===== src/rtl/mem_access_unit.sv =====
// Memory-side stage: turns control strobes into a req/ack bus access.
// Holds IR/MDR and stalls control while a transaction is outstanding.
module mem_access_unit #(
    parameter int DATA_W  = 16,
    parameter int ADDR_W  = 16,
    parameter int TO_W    = 8,
    parameter int TIMEOUT = 255
) (
    input  logic              CLK,
    input  logic              Reset,
    input  logic              MemRead,
    input  logic              MemWrite,
    input  logic              IorD,
    input  logic              IRenable,
    input  logic [ADDR_W-1:0] PC,
    input  logic [ADDR_W-1:0] ALUOut,
    input  logic [DATA_W-1:0] WriteData,
    output logic              mem_req,
    output logic              mem_we,
    output logic [ADDR_W-1:0] mem_addr,
    output logic [DATA_W-1:0] mem_wdata,
    input  logic [DATA_W-1:0] mem_rdata,
    input  logic              mem_ack,
    output logic [DATA_W-1:0] IR,
    output logic [4:0]        OPcode,
    output logic [DATA_W-1:0] MDR,
    output logic              Stall,
    output logic              BusErr
);

    typedef enum logic [1:0] {
        S_IDLE,
        S_WAIT,
        S_DONE
    } state_t;

    localparam logic [TO_W-1:0] TO_LIM = TO_W'(TIMEOUT);

    state_t            r_state;
    state_t            w_state_nxt;

    logic              r_req;
    logic              r_we;
    logic [ADDR_W-1:0] r_addr;
    logic [DATA_W-1:0] r_wdata;
    logic [DATA_W-1:0] r_ir;
    logic [DATA_W-1:0] r_mdr;
    logic              r_stall;
    logic              r_buserr;
    logic [TO_W-1:0]   r_cnt;
    logic              r_dst_ir;
    logic [3:0]        r_tag;
    logic [3:0]        r_last_tag;

    logic [3:0]        w_tag;
    logic              w_req;
    logic              w_start;
    logic [TO_W-1:0]   w_cnt_nxt;
    logic              w_timeout;

    assign w_tag     = {MemRead, MemWrite, IorD, IRenable};
    assign w_req     = MemRead | MemWrite;
    assign w_start   = (r_state == S_IDLE) && w_req
                       && (w_tag != r_last_tag);
    assign w_cnt_nxt = r_cnt + TO_W'(1);
    // ack has priority over an expiring counter
    assign w_timeout = !mem_ack && (w_cnt_nxt == TO_LIM);

    always_ff @(posedge CLK or posedge Reset) begin
        if (Reset) begin
            r_state <= S_IDLE;
        end else begin
            r_state <= w_state_nxt;
        end
    end

    always_comb begin
        w_state_nxt = r_state;
        unique case (r_state)
            S_IDLE: begin
                if (w_start) begin
                    w_state_nxt = S_WAIT;
                end
            end
            S_WAIT: begin
                if (mem_ack || w_timeout) begin
                    w_state_nxt = S_DONE;
                end
            end
            S_DONE: begin
                w_state_nxt = S_IDLE;
            end
            default: begin
                w_state_nxt = S_IDLE;
            end
        endcase
    end

    always_ff @(posedge CLK or posedge Reset) begin
        if (Reset) begin
            r_req      <= 1'b0;
            r_we       <= 1'b0;
            r_addr     <= '0;
            r_wdata    <= '0;
            r_ir       <= '0;
            r_mdr      <= '0;
            r_stall    <= 1'b0;
            r_buserr   <= 1'b0;
            r_cnt      <= '0;
            r_dst_ir   <= 1'b0;
            r_tag      <= '0;
            r_last_tag <= '0;
        end else begin
            unique case (r_state)
                S_IDLE: begin
                    // an all-zero tag re-arms a repeat of the last access
                    if (w_tag == 4'b0000) begin
                        r_last_tag <= '0;
                    end
                    if (w_start) begin
                        r_addr   <= IorD ? ALUOut : PC;
                        r_we     <= MemWrite;
                        r_wdata  <= WriteData;
                        r_dst_ir <= IRenable;
                        r_tag    <= w_tag;
                        r_req    <= 1'b1;
                        r_stall  <= 1'b1;
                        r_cnt    <= '0;
                    end
                end
                S_WAIT: begin
                    r_cnt <= w_cnt_nxt;
                    if (mem_ack) begin
                        r_req <= 1'b0;
                        r_we  <= 1'b0;
                        if (!r_we) begin
                            if (r_dst_ir) begin
                                r_ir <= mem_rdata;
                            end else begin
                                r_mdr <= mem_rdata;
                            end
                        end
                    end else if (w_timeout) begin
                        r_req    <= 1'b0;
                        r_we     <= 1'b0;
                        r_buserr <= 1'b1;
                    end
                end
                S_DONE: begin
                    r_stall    <= 1'b0;
                    r_last_tag <= r_tag;
                end
                default: begin
                    r_stall <= 1'b0;
                end
            endcase
        end
    end

    assign mem_req   = r_req;
    assign mem_we    = r_we;
    assign mem_addr  = r_addr;
    assign mem_wdata = r_wdata;
    assign IR        = r_ir;
    assign OPcode    = r_ir[DATA_W-1 -: 5];
    assign MDR       = r_mdr;
    assign Stall     = r_stall;
    assign BusErr    = r_buserr;

endmodule


===== config.mk =====
export PLATFORM = asap7
export DESIGN_NAME = mem_access_unit
export DESIGN_NICKNAME = d
export VERILOG_FILES = /design/src/rtl/mem_access_unit.sv
export SDC_FILE = /design/constraint.sdc
export NUM_CORES = 1
export LEC_CHECK = 0
export BUFFER_PORTS_ARGS = -buffer_cell BUFx4_ASAP7_75t_R
export CAP_MARGIN = 20
export CORE_AREA = 2.5 2.5 16.2 16.4
export CORNER = TC
export DETAILED_ROUTE_END_ITERATION = 16
export DIE_AREA = 0 0 18.7 18.9
export GPL_TIMING_DRIVEN = 0
export PLACE_DENSITY_LB_ADDON = 0.3
export REMOVE_ABC_BUFFERS = 1
export SETUP_SLACK_MARGIN = 40.0
export SLEW_MARGIN = 20
export SYNTH_ARGS = -nofsm -noshare
export SYNTH_HDL_FRONTEND = slang
export SYNTH_SLANG_ARGS = --single-unit

===== constraint.sdc =====
# times in ps, capacitances in fF
create_clock -name CLK -period 550 [get_ports CLK]
set_input_delay 137.5 -clock CLK [delete_from_list [all_inputs] [get_ports CLK]]
set_output_delay 137.5 -clock CLK [all_outputs]
set_load 1 [all_outputs]

# After elaboration in Yosys (flattened, before gate mapping)
# Index checks and enable logic that the tools add are counted.
[totals]
regBits = 87
[classes]
mux = 15
reduce_logical = 18
n_addsub = 1
n_bitwise = 5
eq_ne = 8
[ops]
columns = ["operator", "n"]
rows = [
  ["2-to-1 mux 16 bit", 1],
  ["case mux 8 bit (2 select lines)", 1],
  ["AND reduction 2 bit", 5],
  ["adder 8 x 1 -> 8 bit, second input constant", 1],
  ["equality test 8 bit, second input constant", 1],
  ["2-to-1 mux 8 bit", 1],
  ["case mux 4 bit (2 select lines)", 1],
  ["AND reduction 4 bit", 2],
  ["case mux 1 bit (2 select lines)", 3],
  ["AND reduction 3 bit", 2],
  ["zero test 4 bit", 1],
  ["2-to-1 mux 1 bit", 4],
  ["2-to-1 mux 2 bit", 2],
  ["2-to-1 mux 4 bit", 1],
  ["!= test 2 bit, second input constant", 2],
  ["!= test 4 bit", 1],
  ["NOT 1 bit", 4],
  ["case mux 2 bit (2 select lines)", 1],
  ["nonzero test 2 bit", 2],
  ["logical AND 1 bit", 3],
  ["!= test 3 bit, second input constant", 1],
  ["equality test 2 x 1 -> 1 bit, second input constant", 1],
  ["equality test 2 bit, second input constant", 1],
  ["zero test 2 bit", 1],
  ["4 further kinds", 4],
]

# Longest topological paths before layout
# Gate-level depths: netlist of the first run.
[depth]
word_depth = 6
ltp_mapped = 7

# Worst setup path after synthesis of the first run
# OpenSTA, ideal clock, no wires.
[synth_path]
kind = "input -> register"
startpoint = "input port IorD"
endpoint = "register r_req (netlist: mem_req)"
path_stages = 7
arrival_ps = 294.5
path_buffers = 3
t_required_ps = 522.2
slack_ps = 227.7
cell_sequence = "BUFx6f > XOR2x1 > AND4x1 > BUFx6f > BUFx3 > OA33x2 > OAI21x1"
[synth_via]
elab_chain_cells = 4
[synth_rtl]
columns = ["element", "line", "rtl"]
rows = [
  ["start, declared", "13", "input logic IorD,"],
  ["!= test 4 bit", "64", "&& (w_tag != r_last_tag);"],
  ["logical AND 1 bit", "64", ""],
  ["!= test 2 bit (no line)", "-", ""],
  ["AND reduction 3 bit (no line)", "-", ""],
  ["end signal, assigned", "101", "r_req <= 1'b0;"],
  ["end signal, assigned", "126", "r_req <= 1'b1;"],
  ["end signal, assigned", "134", "r_req <= 1'b0;"],
  ["end, declared", "42", "logic r_req;"],
]
# No other way between the ends.
# A chain may end at the register's enable or synchronous reset.

# Final worst setup path of the first run
[layout_path]
startpoint = "input port IorD"
endpoint = "register r_wdata[2] (netlist: mem_wdata[2])"
[layout_via]
elab_chain_cells = 3
[layout_rtl]
columns = ["element", "line", "rtl"]
rows = [
  ["!= test 4 bit", "64", ""],
  ["logical AND 1 bit", "64", ""],
  ["AND reduction 2 bit (no line)", "-", ""],
  ["end signal, assigned", "123", "r_wdata <= WriteData;"],
  ["end, declared", "45", "logic [DATA_W-1:0] r_wdata;"],
]
# No other way between the ends.

==> results.cfg, run 1 <==
[detailed_routing]
routed_via_density = 6.248
wl_um = 1670
antenna_left = 0
detail_route.iter0.violations = 76
drtPass1Iterations = 4
routedWlPerCell_um = 2.158
drc_errors = 0
vias = 4836

[critical_path]
crit_path_end_kind = flop
start_kind = primary input
worstPathCellList = BUFx4 -> XNOR2x1 -> OR4x1 -> AND3x1 -> BUFx6f -> BUFx6f -> OA21x2
crit_top_cell = BUFx6f
r2r_start = r_state[1]
critPathKind = in2reg
critical-path-max-stage-delay_ps = 73
worstPathMaxFanout = 20
timing.rr.end = MDR[5]
path_buf_inv = 3
r2r_slack_ps = 200
cp_slowest_cell = AND3x1
r2r.worst_path.cells = 7
crit_family = simple AND/OR/NAND/NOR gates
critical_path_required_ps = 597
arrival_ps = 399

[logic_synthesis]
synth_seq_cells = 86
synth_largest_area_cell = DFFASRHQNx1
async_flop_share_pct = 100.0
synth_seq_area_share_pct = 50.70
synth_cells = 446
synth_top_cells_by_count = 86 x DFFASRHQNx1, 80 x INVx1, 66 x OA21x2
yosysTopAreaCellShare_pct = 50.70
postSynthAreaPerCell_um2 = 0.1442
synth_ff_type = DFFASRHQNx1
ys_warn_count = 1
synth.distinct_cells = 31
synth.cell_area_um2 = 64.30
yosys-top-cells-area = DFFASRHQNx1 51%, OA21x2 10%, OR4x1 5.6%, INVx1 5.4%, NAND2x1 4.9%
synth.most_common_cell = DFFASRHQNx1

[clock_tree]
postCtsHoldBufs = 0
cts_setup_buffers = 0
cts_max_level = 3
clk_pin_slew_ps = 26
cts_buffers = 9
cts_buffer_depth = 2
cts_tree = built
clkLatencyLatePin_ps = 65
clockRootBuffer = BUFx4
numClockSinks = 86
cts_resized = 0

[worst_hold_path]
min_from = r_tag[1]
holdPathStages = 1
min_to = r_last_tag[1]
hp-class = reg2reg

[die]
fp-row-count = 50
initial_core_util_pct = 34.86
ios = 144
die_h_um = 18.90
die_area_um2 = 353.4
coreArea_um2 = 184.4
die_w_um = 18.70

[sta]
fin_crit_ps = 352.5
hold_viol = 0
worst_pin_slew_ps = 113.1
final.period_utilization_pct = 64.08
skew_ps = 4.302
finalSetupTns_ps = 0
rsz0062_at_grt = false
slew_headroom_pct = 64.67
fmax_ghz = 2.837
setup_viol = 0
report.final.slew_viol_count = 0
timing.hold.ws_ps = 55.97

[final_layout]
drive_above_1_share_pct = 41.39
n_antenna_cell = 0
area_delta_synth_final_pct = 35.28
nNetsFinal = 740

[place]
dpl.hpwl_um = 1333
port-buffer-count = 143
gp_congestion = 0.5245

[power_and_ir_drop]
p_leak_nw = 65.41
irDropWorstVdd_mv = 2.241
p_per_area_nw_per_um2 = 11210
power_w = 0.0009755

[global_route]
grt_usage_pct = 5.675
grt_max_degree = 38
gr-total-overflow = 0
grt_first_pass_wirelength_um = 2564
grt_pass1_vias = 4628

[outcome]
outcome = finished clean

[run]
maxCapViolations = 0
where the power goes:
part,switching (W),internal [W],total [W]
clock network,0.0000647,0.0000487,0.000113
registers,0.0000569,0.000304,0.000361
logic,0.000208,0.000292,0.000501
how the worst max path moves through the flow:
stage	startpoint	cells after the start	endpoint
2_1_floorplan	MemRead	4	r_cnt[1]
3_3_place_gp	IorD	5	mem_wdata[4]
3_5_place_dp	IorD	5	r_cnt[2]
4_1_cts	IorD	5	r_cnt[2]
5_1_grt	r_state[1]	7	MDR[5]
6_report	IorD	7	mem_wdata[2]
layout by cell type (no fill, tap or decap), types with 3 or more instances in the layout:
cell | netlist | final
AND2x2 | 24 | 24
AND3x1 | 5 | 5
AND4x1 | 3 | 3
AO21x1 | 25 | 25
BUFx4 | 0 | 152
BUFx6f | 7 | 14
DFFASRHQNx1 | 86 | 86
INVx1 | 80 | 79
INVx3 | 1 | 4
NAND2x1 | 36 | 36
NOR2x1 | 6 | 6
OA21x2 | 66 | 66
OAI21x1 | 5 | 5
OAI22x1 | 6 | 6
OR2x2 | 3 | 3
OR3x1 | 5 | 5
OR4x1 | 35 | 35
OR5x1 | 6 | 6
TIEHIx1 | 1 | 86
XNOR2x1 | 4 | 4
XOR2x2 | 4 | 4
final cells by class:
class	count	area (um^2)
Clock buffer	12	1.371
Inverter	81	3.601
Tie cell	86	3.762
Sequential cell	86	32.60
Tap cell	100	2.916
Timing Repair Buffer	160	17.48
Multi-Input combinational cell	245	24.90
Clock inverter	4	0.3499
Fill cell	941	97.45
stage by stage:
step	cells	utilization, %	setup slack [ps]	area, um^2
floorplan	498	-	178.9	64.84
global placement	741	44.65	90.33	82.35
detailed placement	754	45.91	97.98	84.68
CTS	770	46.85	169.7	86.40
global route	774	47.16	185.3	86.98
finish	774	47.16	197.5	86.98
cell families (layout without fill, tap and decap cells):
family          count (synthesis)  count (layout)  share of synthesized area, %
simple gates                  127             127                         18.71
buf+inv                       114             257                         10.50
compound gates                108             108                         17.41
flops                          86              86                         50.70
xor+xnor                       10              10                         2.608
other cells                     1              86                       0.06803
state kept, by name, indices dropped and copies added (netlist names):
register,cells
mem_addr,16
r_last_tag,4
Stall,1
mem_we,1
r_cnt,8
mem_req,1
IR,16
r_state,2
MDR,16
mem_wdata,16
BusErr,1
r_tag,4
layer usage:
| metal | vias to the layer above | global-route usage (%) | wire [um] |
|---|---|---|---|
| M5 | 0 | 2.213 | 78 |
| M3 | 346 | 8.887 | 650 |
| M2 | 2628 | 12.36 | 620 |
| M6 | 0 | 0 | 0 |
| M1 | 1812 | - | - |
| M4 | 50 | 5.041 | 320 |
| M7 | - | 0 | 0 |
Note: power is estimated with default switching activity, not from simulation.
==> inputs of run 2 (changes only) <==
clock period = 280 ps   (was 550 ps; I/O delays follow)
==> results.cfg, run 2 (same netlist as run 1, synthesis figures left out) <==
[outcome]
outcome = finished clean

[die]
fp-row-count = 50
ios = 144
die_w_um = 18.70
die_h_um = 18.90
die_area_um2 = 353.4
coreArea_um2 = 184.4
initial_core_util_pct = 34.86

[clock_tree]
cts_max_level = 3
clkLatencyLatePin_ps = 65
cts_tree = built
clk_pin_slew_ps = 27
clockRootBuffer = BUFx4
cts_buffers = 9
numClockSinks = 86
cts_buffer_depth = 2

[global_route]
use_m4_pct = 5.096
use_m3_pct = 10.66
grt_max_degree = 36
grt_first_pass_wirelength_um = 2786
grt_pass1_vias = 5115
m2_usage_pct = 12.81
gr-total-overflow = 0
top_usage_layer = M2
grt_usage_pct = 6.187

[worst_hold_path]
hp-class = in2async

[sta]
rsz0062_at_grt = true
hold_viol = 0
fmax_ghz = 3.842
final.period_utilization_pct = 92.97
slew_headroom_pct = 57.83
setup_viol = 0
worst_pin_slew_ps = 135.0
fin_crit_ps = 260.3
report.final.slew_viol_count = 0
skew_ps = 4.191

[detailed_routing]
antenna_left = 0
routed_via_density = 6.105
m2_length_um = 674
detail_route.iter0.violations = 106
drc_errors = 0
routedWlPerCell_um = 2.168
wl_um = 1884
m3_length_um = 810
drtPass1Iterations = 4
vias = 5305
m4_length_um = 321

[critical_path]
start_kind = flop
critical_path_required_ps = 342
crit_path_end_kind = flop
worstPathMaxFanout = 13
r2r_start = r_last_tag[0]
crit_start = r_last_tag[0]
critPathKind = reg2reg
arrival_ps = 322

[power_and_ir_drop]
irDropWorstVdd_mv = 5.148
p_per_area_nw_per_um2 = 23150
p_leak_nw = 86.86
power_w = 0.002313

[place]
place_area_um2 = 84.68
port-buffer-count = 143
gp_congestion = 0.5245
dpl.hpwl_um = 1333

[final_layout]
fin_area_um2 = 99.95
layout_common_cells = 86 x DFFASRHQNx1, 86 x TIEHIx1, 85 x BUFx3, 79 x BUFx4, 67 x INVx1
fin_util_pct = 54.19
drive_above_1_share_pct = 53.45
n_antenna_cell = 0
area_delta_synth_final_pct = 55.44
nNetsFinal = 835

[run]
maxCapViolations = 0
==> run 2: changes by cell type in the layout (fill, tap and decap cells not counted), sizes merged <==
cell,previous run,this run
AND4,3,4
BUF,172,266
==> run 2: critical path: stages (launching register included) <==
cell,delay (ps)
DFFASRHQNx1,66
BUFx3,26
XNOR2x1,20
OR4x1,42
AND3x4,31
BUFx12f,21
BUFx12f,21
OA21x2,24
==> run 2: cell type report <==
cell class,instances,area [um^2]
Tie cell,86,3.762
Clock inverter,4,0.3499
Timing Repair Buffer,254,28.81
Inverter,81,3.776
Sequential cell,86,32.60
Fill cell,905,84.49
Tap cell,100,2.916
Clock buffer,12,1.371
Multi-Input combinational cell,246,26.36
==> run 2: power breakdown <==
group / leakage [nW] / total (W) / switching, W / internal [W]
combinational: 69.0 / 0.00141 / 0.000563 / 0.000843
sequential: 15.8 / 0.000684 / 0.0000862 / 0.000598
clock: 2.10 / 0.000224 / 0.000128 / 0.0000956
==> run 2: per-stage QoR <==
step,setup slack [ps],TNS (ps),std cells,hold WS (ps)
2_1_floorplan,-52.32,-4319,498,55.56
3_3_place_gp,-112.2,-16647,741,56.96
3_5_place_dp,-104.5,-4697,754,57.54
4_1_cts,23.46,0,845,16.60
5_1_grt,15.70,0,869,14.60
6_report,19.70,0,869,18.55
==> run 2: final timing paths <==
check | end | slack, ps | cells after the start
setup / recovery | mem_wdata[4] | 20 | 7
setup reg to reg | mem_wdata[4] | 20 | 7
min in group CLK | MDR[6] | 32 | 2
max in group asynchronous | IR[3] | 174 | 4
hold / removal | mem_wdata[6] | 19 | 2
hold reg to reg | r_last_tag[1] | 57 | 1
==> run 2: layer usage <==
layer  part of all wire (%)  vias to the layer above
M1                        -                     2003
M2                       36                     2900
M3                       43                      349
M4                       17                       53
M5                      4.1                        0
M6                        0                        0
M7                        0                        -
==> run 2: what timing repair did <==
item	4_1_cts	5_1_grt
hold buffers	0	0
setup buffers	71	22
pin swaps	8	9
cloned	4	2
resized for setup	72	80
setup endpoints to repair	128	143
==> inputs of run 3 (changes only) <==
MAX_ROUTING_LAYER = M5   (was default)
==> results.cfg, run 3 (same netlist as run 1, synthesis figures left out) <==
[die]
die_w_um = 18.70
die_h_um = 18.90
coreArea_um2 = 184.4
initial_core_util_pct = 34.86
ios = 144
fp-row-count = 50
die_area_um2 = 353.4

[detailed_routing]
vias = 5291
detail_route.iter0.violations = 110
routedWlPerCell_um = 2.168
routed_via_density = 6.082
drtPass1Iterations = 4
antenna_left = 0
wl_um = 1886
drc_errors = 0

[global_route]
grt_first_pass_wirelength_um = 2803
grt_usage_pct = 8.083
grt_pass1_vias = 5067
grt_max_degree = 36
gr-total-overflow = 0

[critical_path]
r2r_slack_ps = 20
r2r_start = r_last_tag[0]
timing.rr.end = mem_wdata[15]
crit_start = r_last_tag[0]
critPathKind = reg2reg
r2r.worst_path.cells = 7
arrival_ps = 322
crit_path_end_kind = flop
critical_path_required_ps = 342
cp-endpoint = mem_wdata[15]
start_kind = flop
worstPathMaxFanout = 13

[power_and_ir_drop]
p_int_w = 0.001535
swShare_pct = 33.61
clock_power_share_pct = 9.7
p_leak_nw = 86.71
seqPwrFrac_pct = 29.6
irDropWorstVdd_mv = 5.150
p_comb_share_pct = 60.7
p_switching_w = 0.0007771
p_per_area_nw_per_um2 = 23140

[clock_tree]
numClockSinks = 86
clk_pin_slew_ps = 27
cts_tree = built
cts_max_level = 3
clkLatencyLatePin_ps = 65
clockRootBuffer = BUFx4
cts_buffers = 9
cts_buffer_depth = 2

[sta]
setup_viol = 0
fin_crit_ps = 259.6
worst_pin_slew_ps = 138.4
slew_headroom_pct = 56.76
timing.hold.ws_ps = 17.83
report.final.slew_viol_count = 0
hold_viol = 0
final.period_utilization_pct = 92.72
fmax_ghz = 3.852
finalSetupTns_ps = 0
skew_ps = 4.302
rsz0062_at_grt = true

[final_layout]
drive_above_1_share_pct = 53.51
layout_common_cells = 86 x DFFASRHQNx1, 86 x TIEHIx1, 85 x BUFx3, 80 x BUFx4, 67 x INVx1
n_antenna_cell = 0
nNetsFinal = 836
area_delta_synth_final_pct = 55.42
stdcell_count = 870
fillers = 910

[place]
port-buffer-count = 143
dp.cells = 754
gp_congestion = 0.5582
dpl.hpwl_um = 1333

[run]
maxCapViolations = 0

[outcome]
outcome = finished clean

[worst_hold_path]
hp-class = in2async
[run 3: cell type report]
class | instances | area, um^2 | share of cell area (%)
timing repair buffer | 255 | 28.80 | 28.82
tie | 86 | 3.762 | 3.764
sequential | 86 | 32.60 | 32.62
clock inverter | 4 | 0.3499 | 0.3502
multi-input combinational | 246 | 26.36 | 26.38
clock buffer | 12 | 1.371 | 1.371
inverter | 81 | 3.776 | 3.779
tap | 100 | 2.916 | 2.918
[run 3: per-stage QoR]
stage                     total power (W)  area [um^2]  util, %  setup slack [ps]
after detailed placement         0.001708        84.68    45.91            -104.7
after CTS                        0.002189        95.75    51.91             23.37
final                            0.002312        99.93    54.18             20.39
after floorplan                  0.001292        64.84        -            -52.32
after global routing             0.002399        99.93    54.18             14.91
after global placement           0.001665        82.35    44.65            -112.2
[run 3: power groups by stage]
stage | sequential [W] | clock, W | combinational [W]
final | 0.000684 | 0.000224 | 0.00140
after global routing | 0.000692 | 0.000241 | 0.00147
after CTS | 0.000680 | 0.000228 | 0.00128
after detailed placement | 0.000721 | 0 | 0.000987
after global placement | 0.000721 | 0 | 0.000944
after floorplan | 0.000708 | 0 | 0.000584
[run 3: worst min-delay path by stage]
stage | startpoint | endpoint | slack, ps
6_report | Reset | mem_wdata[6] | 18
5_1_grt | Reset | mem_wdata[6] | 15
4_1_cts | Reset | mem_wdata[6] | 17
3_5_place_dp | r_tag[3] | r_last_tag[3] | 58
3_3_place_gp | r_tag[3] | r_last_tag[3] | 57
2_1_floorplan | r_tag[3] | r_last_tag[3] | 56
[run 3: critical path, cell delays in order, from the launching register on]
cell and delay (ps):
DFFASRHQNx1 66, BUFx3 26, XNOR2x1 20, OR4x1 42
AND3x4 31, BUFx12f 21, BUFx12f 21, OA21x2 24
[run 3: repair_timing]
| item | in CTS | in global routing |
|---|---|---|
| pin swaps | 8 | 11 |
| hold buffers | 0 | 0 |
| cloned | 4 | 3 |
| resized for setup | 72 | 79 |
| setup buffers | 71 | 22 |
| setup endpoints to repair | 128 | 143 |
[run 3: routing by layer]
layer	part of all wire (%)	GRT usage [%]	wire (um)	vias up
M1	-	-	-	2006
M2	37	13.26	703	2881
M3	43	10.87	818	350
M4	16	4.673	298	54
M5	3.6	2.001	67	0
M6	0	-	0	0
M7	0	-	0	-
